`config.mk`:
```
export PLATFORM = asap7
export DESIGN_NAME = alu_op_responder_flat
export DESIGN_NICKNAME = d
export VERILOG_FILES = /design/src/rtl/kcpsmx3_inc.sv /design/src/rtl/alu_op_responder_if.sv /design/src/rtl/alu_op_exec.sv /design/src/rtl/alu_op_responder.sv /design/src/flat_wrapper.sv
export SDC_FILE = /design/constraint.sdc
export NUM_CORES = 1
export LEC_CHECK = 0
export BUFFER_PORTS_ARGS = -buffer_cell BUFx2_ASAP7_75t_R
export CAP_MARGIN = 15
export CORE_MARGIN = 2
export CORE_UTILIZATION = 52
export CORNER = TC
export DETAILED_ROUTE_END_ITERATION = 16
export GPL_TIMING_DRIVEN = 0
export PLACE_DENSITY_LB_ADDON = 0.1
export SYNTH_ARGS = -nofsm -noshare
export SYNTH_HDL_FRONTEND = slang
export SYNTH_SLANG_ARGS = --single-unit
```
`constraint.sdc`:
```
# times in ps, capacitances in fF
create_clock -name clk -period 450 [get_ports clk]
set_input_delay 45 -clock clk [delete_from_list [all_inputs] [get_ports clk]]
set_output_delay 45 -clock clk [all_outputs]
set_load 1 [all_outputs]
```
`src/rtl/kcpsmx3_inc.sv`:
```
// Shared KCPSM3 ALU definitions: opcode and shift encodings, operand width and
// the packed response record that travels through the response FIFO.
package kcpsmx3_inc;

   localparam int OPERAND_WIDTH = 8;

   // Values follow the KCPSM3 instruction opcode field.
   typedef enum logic [4:0] {
      OP_LOAD    = 5'h00,
      OP_AND     = 5'h05,
      OP_OR      = 5'h06,
      OP_XOR     = 5'h07,
      OP_TEST    = 5'h09,
      OP_COMPARE = 5'h0A,
      OP_ADD     = 5'h0C,
      OP_ADDCY   = 5'h0D,
      OP_SUB     = 5'h0E,
      OP_SUBCY   = 5'h0F,
      OP_SHIFT   = 5'h10
   } opcode_t;

   typedef enum logic [1:0] {
      SHIFT_CONST = 2'd0,
      SHIFT_EXT   = 2'd1,
      SHIFT_CARRY = 2'd2,
      ROTATE      = 2'd3
   } shift_op_t;

   typedef struct packed {
      logic [OPERAND_WIDTH-1:0] result;
      logic                     zero;
      logic                     carry;
      logic                     err;
   } alu_rsp_t;

endpackage

```
`src/rtl/alu_op_responder_if.sv`:
```
// Request/response bundle between the ALU request driver and the responder.
interface alu_op_responder_if;
   import kcpsmx3_inc::*;

   logic                     req_valid;
   logic                     req_ready;
   opcode_t                  req_op;
   shift_op_t                req_shift_op;
   logic                     req_shift_dir;
   logic                     req_shift_const;
   logic                     req_carry_in;
   logic [OPERAND_WIDTH-1:0] req_operand_a;
   logic [OPERAND_WIDTH-1:0] req_operand_b;

   logic                     rsp_valid;
   logic                     rsp_ready;
   logic [OPERAND_WIDTH-1:0] rsp_result;
   logic                     rsp_zero;
   logic                     rsp_carry;
   logic                     rsp_err;

   modport slave (
      input  req_valid, req_op, req_shift_op, req_shift_dir, req_shift_const,
             req_carry_in, req_operand_a, req_operand_b, rsp_ready,
      output req_ready, rsp_valid, rsp_result, rsp_zero, rsp_carry, rsp_err
   );

   modport master (
      output req_valid, req_op, req_shift_op, req_shift_dir, req_shift_const,
             req_carry_in, req_operand_a, req_operand_b, rsp_ready,
      input  req_ready, rsp_valid, rsp_result, rsp_zero, rsp_carry, rsp_err
   );

endinterface

```
`src/rtl/alu_op_exec.sv`:
```
// Purely combinational KCPSM3 ALU/shift unit: request fields in, response
// record with KCPSM3 flag semantics out.
module alu_op_exec
   import kcpsmx3_inc::*;
(
   input  opcode_t                  op,
   input  shift_op_t                shift_op,
   input  logic                     shift_dir,
   input  logic                     shift_const,
   input  logic                     carry_in,
   input  logic [OPERAND_WIDTH-1:0] operand_a,
   input  logic [OPERAND_WIDTH-1:0] operand_b,
   output alu_rsp_t                 rsp
);

   localparam int W = OPERAND_WIDTH;

   logic [W-1:0] test_and;
   logic         shift_in;
   logic         zero_from_result;

   always_comb begin
      // NOTE: every output of this block gets a default first so no path leaves a latch.
      rsp              = '0;
      test_and         = operand_a & operand_b;
      shift_in         = 1'b0;
      zero_from_result = 1'b0;

      case (op)
         OP_LOAD: begin
            rsp.result = operand_b;
            rsp.carry  = carry_in;
         end
         OP_AND: begin
            rsp.result       = operand_a & operand_b;
            zero_from_result = 1'b1;
         end
         OP_OR: begin
            rsp.result       = operand_a | operand_b;
            zero_from_result = 1'b1;
         end
         OP_XOR: begin
            rsp.result       = operand_a ^ operand_b;
            zero_from_result = 1'b1;
         end
         OP_ADD, OP_ADDCY: begin
            {rsp.carry, rsp.result} = {1'b0, operand_a} + {1'b0, operand_b}
                                    + {{W{1'b0}}, carry_in & (op == OP_ADDCY)};
            zero_from_result = 1'b1;
         end
         OP_SUB, OP_SUBCY: begin
            // The bit above the result of the widened difference is the borrow.
            {rsp.carry, rsp.result} = {1'b0, operand_a} - {1'b0, operand_b}
                                    - {{W{1'b0}}, carry_in & (op == OP_SUBCY)};
            zero_from_result = 1'b1;
         end
         OP_COMPARE: begin
            rsp.result = operand_a;
            rsp.carry  = operand_a < operand_b;
            rsp.zero   = operand_a == operand_b;
         end
         OP_TEST: begin
            rsp.result = operand_a;
            rsp.zero   = test_and == '0;
            rsp.carry  = ^test_and;
         end
         OP_SHIFT: begin
            case (shift_op)
               SHIFT_CONST: shift_in = shift_const;
               SHIFT_EXT:   shift_in = shift_dir ? operand_a[W-1] : operand_a[0];
               SHIFT_CARRY: shift_in = carry_in;
               ROTATE:      shift_in = shift_dir ? operand_a[0] : operand_a[W-1];
               default:     shift_in = 1'b0;
            endcase
            if (shift_dir) begin
               rsp.carry  = operand_a[0];
               rsp.result = {shift_in, operand_a[W-1:1]};
            end else begin
               rsp.carry  = operand_a[W-1];
               rsp.result = {operand_a[W-2:0], shift_in};
            end
            zero_from_result = 1'b1;
         end
         default: rsp.err = 1'b1;
      endcase

      if (zero_from_result) rsp.zero = rsp.result == '0;
   end

endmodule

```
`src/rtl/alu_op_responder.sv`:
```
// Target-side ALU responder: executes one request per handshake and queues the
// response record in a small FIFO drained through rsp_valid/rsp_ready.
module alu_op_responder
   import kcpsmx3_inc::*;
#(
   parameter int RSP_DEPTH = 2,
   parameter int CNT_WIDTH = 16
) (
   input  logic                 clk,
   input  logic                 rst_n,
   alu_op_responder_if.slave    bus,
   output logic [CNT_WIDTH-1:0] op_count
);

   localparam int PTR_W  = (RSP_DEPTH > 1) ? $clog2(RSP_DEPTH) : 1;
   localparam int FILL_W = $clog2(RSP_DEPTH + 1);

   logic [PTR_W-1:0]     wr_ptr_q, wr_ptr_d;
   logic [PTR_W-1:0]     rd_ptr_q, rd_ptr_d;
   logic [FILL_W-1:0]    fill_q, fill_d;
   logic [CNT_WIDTH-1:0] op_count_q, op_count_d;
   alu_rsp_t             mem_q [RSP_DEPTH];
   alu_rsp_t             exec_rsp;
   alu_rsp_t             head;
   logic                 push, pop;

   alu_op_exec u_exec (
      .op          (bus.req_op),
      .shift_op    (bus.req_shift_op),
      .shift_dir   (bus.req_shift_dir),
      .shift_const (bus.req_shift_const),
      .carry_in    (bus.req_carry_in),
      .operand_a   (bus.req_operand_a),
      .operand_b   (bus.req_operand_b),
      .rsp         (exec_rsp)
   );

   // Ready depends only on the fill level, never on rsp_ready.
   assign bus.req_ready = fill_q < FILL_W'(RSP_DEPTH);
   assign bus.rsp_valid = fill_q != '0;
   assign push          = bus.req_valid && bus.req_ready;
   assign pop           = bus.rsp_valid && bus.rsp_ready;

   assign head           = bus.rsp_valid ? mem_q[rd_ptr_q] : '0;
   assign bus.rsp_result = head.result;
   assign bus.rsp_zero   = head.zero;
   assign bus.rsp_carry  = head.carry;
   assign bus.rsp_err    = head.err;
   assign op_count       = op_count_q;

   always_comb begin
      wr_ptr_d   = push ? wr_ptr_q + PTR_W'(1) : wr_ptr_q;
      rd_ptr_d   = pop  ? rd_ptr_q + PTR_W'(1) : rd_ptr_q;
      op_count_d = (pop && op_count_q != '1) ? op_count_q + CNT_WIDTH'(1) : op_count_q;
      case ({push, pop})
         2'b10:   fill_d = fill_q + FILL_W'(1);
         2'b01:   fill_d = fill_q - FILL_W'(1);
         default: fill_d = fill_q;
      endcase
   end

   // NOTE: sequential state uses non-blocking assignments so every flop samples pre-edge values.
   always_ff @(posedge clk or negedge rst_n) begin
      if (!rst_n) begin
         wr_ptr_q   <= '0;
         rd_ptr_q   <= '0;
         fill_q     <= '0;
         op_count_q <= '0;
      end else begin
         wr_ptr_q   <= wr_ptr_d;
         rd_ptr_q   <= rd_ptr_d;
         fill_q     <= fill_d;
         op_count_q <= op_count_d;
      end
   end

   // NOTE: storage is not reset; an empty FIFO masks the head to zero, so stale entries never show.
   always_ff @(posedge clk) begin
      if (push) mem_q[wr_ptr_q] <= exec_rsp;
   end

endmodule

```
`src/flat_wrapper.sv`:
```
// flat-port wrapper written by rule: the top's interface ports become plain ports
module alu_op_responder_flat import kcpsmx3_inc::*;
#(
   parameter int RSP_DEPTH = 2,
   parameter int CNT_WIDTH = 16
)
  (clk, rst_n, op_count, bus_req_valid, bus_req_op, bus_req_shift_op, bus_req_shift_dir, bus_req_shift_const, bus_req_carry_in, bus_req_operand_a, bus_req_operand_b, bus_rsp_ready, bus_req_ready, bus_rsp_valid, bus_rsp_result, bus_rsp_zero, bus_rsp_carry, bus_rsp_err);
  alu_op_responder_if bus_i ();
  input  logic clk;
  input  logic rst_n;
  output logic [CNT_WIDTH-1:0] op_count;
  input wire logic [$bits(bus_i.req_valid)-1:0] bus_req_valid;
  input wire logic [$bits(bus_i.req_op)-1:0] bus_req_op;
  input wire logic [$bits(bus_i.req_shift_op)-1:0] bus_req_shift_op;
  input wire logic [$bits(bus_i.req_shift_dir)-1:0] bus_req_shift_dir;
  input wire logic [$bits(bus_i.req_shift_const)-1:0] bus_req_shift_const;
  input wire logic [$bits(bus_i.req_carry_in)-1:0] bus_req_carry_in;
  input wire logic [$bits(bus_i.req_operand_a)-1:0] bus_req_operand_a;
  input wire logic [$bits(bus_i.req_operand_b)-1:0] bus_req_operand_b;
  input wire logic [$bits(bus_i.rsp_ready)-1:0] bus_rsp_ready;
  output wire logic [$bits(bus_i.req_ready)-1:0] bus_req_ready;
  output wire logic [$bits(bus_i.rsp_valid)-1:0] bus_rsp_valid;
  output wire logic [$bits(bus_i.rsp_result)-1:0] bus_rsp_result;
  output wire logic [$bits(bus_i.rsp_zero)-1:0] bus_rsp_zero;
  output wire logic [$bits(bus_i.rsp_carry)-1:0] bus_rsp_carry;
  output wire logic [$bits(bus_i.rsp_err)-1:0] bus_rsp_err;
  assign bus_i.req_valid = bus_req_valid;
  assign bus_i.req_op = bus_req_op;
  assign bus_i.req_shift_op = bus_req_shift_op;
  assign bus_i.req_shift_dir = bus_req_shift_dir;
  assign bus_i.req_shift_const = bus_req_shift_const;
  assign bus_i.req_carry_in = bus_req_carry_in;
  assign bus_i.req_operand_a = bus_req_operand_a;
  assign bus_i.req_operand_b = bus_req_operand_b;
  assign bus_i.rsp_ready = bus_rsp_ready;
  assign bus_req_ready = bus_i.req_ready;
  assign bus_rsp_valid = bus_i.rsp_valid;
  assign bus_rsp_result = bus_i.rsp_result;
  assign bus_rsp_zero = bus_i.rsp_zero;
  assign bus_rsp_carry = bus_i.rsp_carry;
  assign bus_rsp_err = bus_i.rsp_err;
  alu_op_responder #(.RSP_DEPTH(RSP_DEPTH), .CNT_WIDTH(CNT_WIDTH)) u_core (.clk(clk), .rst_n(rst_n), .bus(bus_i), .op_count(op_count));
endmodule
```
==> results of run 1 <==
-- synthesized netlist by cell type (all sizes together) --
master,count
OR3,23
AO211,1
OR2,7
OA211,17
AND4,15
OA21,32
DFFASRHQN,20
AND5,5
AO221,10
INV,64
OR4,9
DFFHQN,22
AOI21,6
NOR2,8
AND2,35
AO32,5
OA33,1
XNOR2,33
MAJ,11
AO22,4
AOI221,1
XOR2,7
OR5,5
AO31,1
AOI211,1
AO33,1
TIEHI,1
BUF,28
FA,4
NAND2,47
AND3,20
AO222,4
OAI21,8
OAI22,1
AO21,36
NAND3,2
-- metrics by stage --
| stage | cells | instance area (µm²) |
|---|---|---|
| 6_report | 664 | 68.7 |
| 5_1_grt | 664 | 68.7 |
| 4_1_cts | 657 | 67.9 |
| 3_5_place_dp | 642 | 66.4 |
| 3_3_place_gp | 642 | 66.4 |
| 2_1_floorplan | 514 | 60.4 |
-- per-layer routing --
layer	part of all wire [%]	global-route usage [%]	wire length, µm
M6	0	0	0
M5	4.0	2.54	55
M3	50	15.7	690
M2	37	16.9	505
M7	0	0	0
M4	8.7	1.55	119
-- cells by family (layout without fill, tap and decap cells) --
family                   count (synthesis)  count (layout)
buffers and inverters                   92             166
adder cells (fa/ha/maj)                 15              15
flip-flops                              42              42
XOR/XNOR                                40              40
AO/OA/AOI/OAI                          129             129
AND/OR/NAND/NOR                        176             176
other                                    1              20
-- worst max-delay path, delay by kind of cell --
kind	cells	cell delay, ps
simple gates	6	218
compound gates	1	38
fa+ha+maj	3	135
buf+inv	2	21
xor+xnor	1	36
-- worst max path at each step --
stage / endpoint / slack [ps] / cells after the start
final: u_core.mem_q[1][2]$_DFFE_PP_ / -5 / 13
after global routing: u_core.mem_q[1][2]$_DFFE_PP_ / -9 / 13
after CTS: u_core.mem_q[1][2]$_DFFE_PP_ / 0.5 / 13
after detailed placement: u_core.mem_q[0][2]$_DFFE_PP_ / -106 / 14
after global placement: u_core.mem_q[0][2]$_DFFE_PP_ / -102 / 13
after floorplan: u_core.mem_q[0][2]$_DFFE_PP_ / -40 / 12
-- state kept, by name (all words and copies together), names as in the netlist --
register         cells
u_core.wr_ptr_q      1
u_core.rd_ptr_q      1
u_core.op_count     16
u_core.fill_q        2
u_core.mem_q        22
-- timing repair --
| item | in CTS | in global routing |
|---|---|---|
| setup buffers | 5 | 7 |
| gates resized for setup | 4 | 5 |
| pin swaps | 11 | 13 |
| hold buffers | 2 | 0 |
| endpoints found under the setup margin | 2 | 2 |
| hold endpoints to repair | 21 | 0 |
-- cell type report --
class                   count  area share [%]
multi-input cells         360            58.1
flip-flops and latches     42            20.4
repair buffers             66            7.60
inverters                  64            4.24
plain buffers              28            3.97
well taps                  76            3.23
tie cells                  20            1.27
clock buffers               8            1.19
-- power by group --
| group | switching (µW) | internal (µW) |
|---|---|---|
| Clock | 35.1 | 30.1 |
| Combinational | 151 | 197 |
| Sequential | 41.1 | 189 |
| Total | 227 | 417 |
==> reports/qor.yml, run 1 <==
setup_slack_ps: -4.66
grt_max_degree: 21
cts_buffers: 5
start_util_pct: 54.5
grt.overflow.total: 0
drt_first_pass_iters: 4
final_cell_mix: "75 x BUFx2, 59 x INVx1, 45 x NAND2x1"
multi_input_area_um2: 39.9
nets: 621
post-place-ws_ps: -106
cp_max_fo: 5
critPathLaunchType: "input port"
routed_wl_um: 1370
grt_pass1_wl_um: 2160
relSlewSlack_pct: 71.5
dieArea_um2: 215
synth_fa_ha_area_share_pct: 3.82
num_io_pins: 59
cp.arrival_ps: 497
syn_inst: 495
grt_pass1_vias: 4440
fp-row-count: 38
track_usage_pct: 7.58
drive_gt1_share_pct: 44.4
dp_hpwl_um: 1090
startpoint: "bus_req_op[4]"
setup_tns_ps: -6.77
clkTransAtPathRegs_ps: 36
routed-via-count: 4889
vias_per_cell: 7.36
cp_slowest_cell: "FAx1"
layout_commonest_cell: "BUFx2"
portBuffers: 52
worstSetupEndpointType: "flip-flop"
die_w_um: 14.7
ys.warnings.count: 1
min_period_ps: 455
yosysSeqAreaShare_pct: 23.6
crit_type: "input port to flip-flop"
die_h_um: 14.7
required_ps: 492
n_antenna_cell: 0
gp_congestion: 0.587
clock_skew_ps: 5.13
cts_sinks: 42
timing.final.crit_share_pct: 101
status: "complete, but fails checks"
synth_comb_area_leader: "simple AND/OR/NAND/NOR gates"
synth_area_um2: 59.2
synth.largest_area_cell: "DFFASRHQNx1"
ir_drop_mv: 4.83
utilization_pct: 63.3
synth_top_area_share_pct: 12.8
drt_iter0_markers: 113
drv_cap: 0
min-delay-path-class: "input port to async pin"
timing.final.max_slew_violations: 0
synth_xor_xnor_area_share_pct: 10.9
ys_top_cells_by_area: "DFFASRHQNx1 13%, DFFHQNx1 11%, XNOR2x2 8.7%"
wl_per_cell_um: 2.06
reg2reg_slack_ps: 92
avgSynthCellArea_um2: 0.120
cts_tree: "done"
critPathMaxStageDelay_ps: 59
core-area_um2: 109
r2r_cells: 8
clockRootBuffer: "BUFx2"
finalHoldViolations: 0
p_leak_uw: 0.0560
final_antenna_net_count: 0
worstPathCellList: "BUFx12f -> INVx5 -> AND2x4 -> AND4x1 -> FAx1 -> FAx1 -> MAJx2 -> XNOR2x2 -> AO222x2 -> OR4x1 -> OR5x1 -> OR5x1 -> NAND2x2"
synth-simple-area-share_pct: 28.0
power_density_nw_per_um2: 9380
setup_viol: 2
violations: "setup timing"
clk_latency_ps: 55
cts_max_path_buffers: 2
r2r-end: "u_core.op_count[11]$_DFFE_PN0P_"
power_uw: 644
tightestPinTransition_ps: 91.2
rsz0062_at_grt: "yes"
fmax_mhz: 2200
holdWs_ps: 9.54
syn_to_final_growth_pct: 16.0
synth.distinct_cells: 45
rr_startpoint: "u_core.op_count[4]$_DFFE_PN0P_"
regArea_um2: 14.0
ys_ff_latch: 42
fillers: 636
htree_num_levels: 2
synth_compound_area_share_pct: 24.6
drt_drc_violations_left: 0
No activity file was read; power rests on OpenSTA's default activity.
==> run 2: changes to the inputs <==
--- a/config.mk
+++ b/config.mk
@@ -13,6 +13,7 @@
 export DETAILED_ROUTE_END_ITERATION = 16
 export GPL_TIMING_DRIVEN = 0
 export PLACE_DENSITY_LB_ADDON = 0.1
+export SKIP_CTS_REPAIR_TIMING = 1
 export SYNTH_ARGS = -nofsm -noshare
 export SYNTH_HDL_FRONTEND = slang
 export SYNTH_SLANG_ARGS = --single-unit
==> reports/qor.yml, run 2 (synthesized netlist as in run 1, its figures left out) <==
critPathLaunchType: "input port"
power_density_nw_per_um2: 9430
clock_skew_ps: 5.16
worstSetupEndpointType: "flip-flop"
cp_slowest_cell: "OR5x1"
routed-via-count: 4835
htree_num_levels: 2
p_leak_uw: 0.0551
crit_type: "input port to flip-flop"
setup_viol: 0
min-delay-path-class: "input port to async pin"
top_register: "u_core.mem_q"
cp_max_fo: 6
drv_cap: 0
clockRootBuffer: "BUFx2"
largest_register_ffs: 22
clkTransAtPathRegs_ps: 36
fp-row-count: 38
track_usage_pct: 7.56
required_ps: 492
finalHoldViolations: 0
min_period_ps: 443
syn_to_final_growth_pct: 15.1
drt_iter0_markers: 116
drt_drc_violations_left: 0
cts_tree: "done"
timing.final.crit_share_pct: 98.4
grt_max_degree: 21
rsz0062_at_grt: "no"
cp.arrival_ps: 485
crit_family: "simple AND/OR/NAND/NOR gates"
cts_buffers: 5
startpoint: "bus_req_op[4]"
status: "completed"
num_io_pins: 59
portBuffers: 52
dieArea_um2: 215
grt.overflow.total: 0
vias_per_cell: 7.33
routed_wl_um: 1370
m4_length_um: 112
grt_pass1_wl_um: 2150
grt_pass1_vias: 4419
fin_cells: 660
tightestPinTransition_ps: 93.3
layout_commonest_cell: "BUFx2"
gp_congestion: 0.587
drive_gt1_share_pct: 43.8
die_w_um: 14.7
relSlewSlack_pct: 70.9
cts_max_path_buffers: 2
cp.buffers_inverters: 4
postPlaceCellArea_um2: 66.4
start_util_pct: 54.5
core-area_um2: 109
nets: 617
dp_hpwl_um: 1090
timing.final.max_slew_violations: 0
fin_area_um2: 68.1
final_cell_mix: "75 x BUFx2, 60 x INVx1, 45 x NAND2x1"
rr_startpoint: "u_core.op_count[4]$_DFFE_PN0P_"
worstPathCellList: "BUFx4f -> INVx3 -> AND2x4 -> AND4x1 -> FAx1 -> FAx1 -> BUFx3 -> INVx1 -> MAJx2 -> AND4x1 -> OR4x1 -> OR4x1 -> OR5x1 -> OR5x1 -> NAND2x2"
n_antenna_cell: 0
fmax_mhz: 2260
wl_per_cell_um: 2.07
ir_drop_mv: 4.84
clk_latency_ps: 55
cts_sinks: 42
wl_m2_um: 513
m3_length_um: 685
final_antenna_net_count: 0
dp_cells: 642
die_h_um: 14.7
drt_first_pass_iters: 4
critPathMaxStageDelay_ps: 56
run 2: cell count changes in the layout (fill, tap and decap cells not counted), sizes merged:
cell  delta
BUF      -4
run 2: stage by stage:
step | TNS [ps] | utilization (%) | hold WS, ps | total power (µW) | setup slack [ps]
detailed placement | -351 | 61.2 | 62.2 | 583 | -106
global route | 0 | 62.7 | 9.16 | 672 | 1.68
CTS | -86.4 | 61.9 | -5.77 | 645 | -43.2
floorplan | -80.0 | - | 23.8 | 502 | -40.3
global placement | -294 | 61.2 | 60.7 | 580 | -102
finish | 0 | 62.7 | 9.51 | 643 | 7.25
run 2: report_power, final:
part	internal, µW	switching, µW
Clock	30.1	34.9
Sequential	189	41.1
Combinational	196	151
Total	416	227
run 2: path summary, 6_finish.rpt:
| path | to | slack [ps] | cells past startpoint |
|---|---|---|---|
| max in group asynchronous | u_core.op_count[11]$_DFFE_PN0P_ | 413 | 2 |
| max reg2reg | u_core.op_count[11]$_DFFE_PN0P_ | 93 | 8 |
| min | u_core.op_count[2]$_DFFE_PN0P_ | 10 | 2 |
| min in group clk | u_core.fill_q[1]$_DFFE_PN0P_ | 14 | 3 |
| min reg2reg | u_core.op_count[12]$_DFFE_PN0P_ | 60 | 1 |
| max | u_core.mem_q[1][2]$_DFFE_PP_ | 7 | 15 |
run 2: cell type report:
| type | instances | area, µm² |
|---|---|---|
| plain buffers | 28 | 2.73 |
| tie cells | 20 | 0.875 |
| fillers | 639 | 40.5 |
| clock buffers | 8 | 0.816 |
| inverters | 64 | 2.87 |
| multi-input cells | 360 | 39.9 |
| well taps | 76 | 2.22 |
| repair buffers | 62 | 4.69 |
| flip-flops and latches | 42 | 14.0 |
run 2: layer usage:
metal / up-vias / part of all wire [%] / GRT usage (%)
M1: 1875 / - / -
M6: 0 / 0 / 0
M4: 45 / 8.2 / 1.57
M7: - / 0 / 0
M5: 0 / 3.9 / 2.54
M3: 273 / 50 / 15.6
M2: 2642 / 38 / 16.8
==> run 3: changes to the inputs <==
--- a/config.mk
+++ b/config.mk
@@ -5,12 +5,13 @@
 export SDC_FILE = /design/constraint.sdc
 export NUM_CORES = 1
 export LEC_CHECK = 0
-export BUFFER_PORTS_ARGS = -buffer_cell BUFx2_ASAP7_75t_R
 export CAP_MARGIN = 15
+export CORE_ASPECT_RATIO = 1.1
 export CORE_MARGIN = 2
 export CORE_UTILIZATION = 52
 export CORNER = TC
 export DETAILED_ROUTE_END_ITERATION = 16
+export DONT_BUFFER_PORTS = 1
 export GPL_TIMING_DRIVEN = 0
 export PLACE_DENSITY_LB_ADDON = 0.1
 export SKIP_CTS_REPAIR_TIMING = 1
==> reports/qor.yml, run 3 (synthesized netlist as in run 1, its figures left out) <==
m3_length_um: 660
grt_pass1_wl_um: 2070
fin_cells: 609
finalHoldViolations: 0
portBuffers: 0
critPathLaunchType: "input port"
vias_per_cell: 7.57
drt_iter0_markers: 109
routed-via-count: 4609
drive_gt1_share_pct: 38.0
fmax_mhz: 2250
num_io_pins: 59
comb_power_share_pct: 50.5
layout_commonest_cell: "INVx1"
fin_area_um2: 64.0
timing.final.crit_share_pct: 98.6
required_ps: 495
power_density_nw_per_um2: 9300
clockRootBuffer: "BUFx4"
setup_viol: 0
clk_latency_ps: 57
crit_type: "input port to flip-flop"
grt_pass1_vias: 4072
die_h_um: 15.2
dp_cells: 594
fp-row-count: 40
min-delay-path-class: "input port to flip-flop"
m4_length_um: 121
n_antenna_cell: 0
intPower_uw: 379
wl_m2_um: 488
grt_max_degree: 21
highest_layer: "M5"
cts_sinks: 42
ir_drop_mv: 5.21
start_util_pct: 54.3
p_switching_uw: 216
timing.final.max_slew_violations: 0
status: "completed"
power_frac_clock_pct: 10.6
postPlaceCellArea_um2: 62.7
final_antenna_net_count: 0
nets: 562
clock_skew_ps: 4.09
grt.overflow.total: 0
relSlewSlack_pct: 72.2
drv_cap: 0
final_cell_mix: "60 x INVx1, 45 x NAND2x1, 36 x AO21x1"
dieArea_um2: 215
p_leak_uw: 0.0503
die_w_um: 14.2
top_register: "u_core.mem_q"
fillers: 641
dp_hpwl_um: 1080
drt_drc_violations_left: 0
track_usage_pct: 7.37
power_frac_seq_pct: 38.9
cp.arrival_ps: 489
cts_buffers: 5
syn_to_final_growth_pct: 8.18
largest_register_ffs: 22
tightestPinTransition_ps: 88.9
wl_per_cell_um: 2.20
clkTransAtPathRegs_ps: 25
swShare_pct: 36.3
htree_num_levels: 2
cts_tree: "done"
worstSetupEndpointType: "flip-flop"
core-area_um2: 109
routed_wl_um: 1340
rsz0062_at_grt: "no"
drt_first_pass_iters: 4
cts_max_path_buffers: 2
cp_max_fo: 9
gp_congestion: 0.567
min_period_ps: 444
[run 3: final timing paths]
path | from | to | slack, ps | cells past startpoint
setup / recovery | bus_req_op[2] | u_core.mem_q[0][2]$_DFFE_PP_ | 6 | 12
hold / removal | bus_rsp_ready | u_core.fill_q[0]$_DFFE_PN0P_ | 4 | 2
setup reg to reg | u_core.op_count[4]$_DFFE_PN0P_ | u_core.op_count[11]$_DFFE_PN0P_ | 96 | 8
hold reg to reg | u_core.op_count[5]$_DFFE_PN0P_ | u_core.op_count[5]$_DFFE_PN0P_ | 62 | 1
max in group asynchronous | rst_n | u_core.op_count[10]$_DFFE_PN0P_ | 417 | 2
min in group asynchronous | rst_n | u_core.op_count[3]$_DFFE_PN0P_ | 10 | 2
[run 3: critical path, cell delays in order]
cell and delay, ps:
BUFx12f 14, AND2x4 23, AND4x1 39, FAx1 26, FAx1 55, MAJx2 44, XNOR2x2 37, AO222x2 40
OR4x1 44, OR5x1 47, OR5x1 56, NAND2x2 16
[run 3: routing by layer]
metal	GRT usage, %	vias up
M4	1.86	48
M6	0	0
M5	2.48	0
M3	15.2	273
M2	16.2	2522
M7	0	-
M1	-	1766
[run 3: area by class of cell]
| class | instances | area (µm²) | area share [%] |
|---|---|---|---|
| buffer | 28 | 2.73 | 4.26 |
| clock buffer | 7 | 0.700 | 1.09 |
| clock inverter | 1 | 0.0729 | 0.114 |
| inverter | 64 | 2.87 | 4.48 |
| multi-input combinational | 360 | 39.9 | 62.3 |
| sequential | 42 | 14.0 | 21.9 |
| tap | 80 | 2.33 | 3.64 |
| tie | 20 | 0.875 | 1.37 |
| timing repair buffer | 7 | 0.539 | 0.842 |
[run 3: power by group through the flow]
stage	Combinational (µW)	Sequential (µW)	Clock [µW]
floorplan	270	232	0
global placement	296	236	0
detailed placement	299	236	0
CTS	300	232	64.3
global route	319	235	67.3
finish	301	231	63.1
[run 3: through the flow]
step | hold WS, ps | util, % | setup slack [ps] | TNS, ps | total power, µW
2_1_floorplan | 23.8 | - | -40.3 | -80.0 | 502
3_3_place_gp | 24.3 | 57.5 | -84.5 | -180 | 532
3_5_place_dp | 24.4 | 57.5 | -86.3 | -192 | 536
4_1_cts | -41.4 | 58.2 | -19.2 | -38.1 | 597
5_1_grt | 1.76 | 58.7 | 1.41 | 0 | 621
6_report | 3.99 | 58.7 | 6.31 | 0 | 595
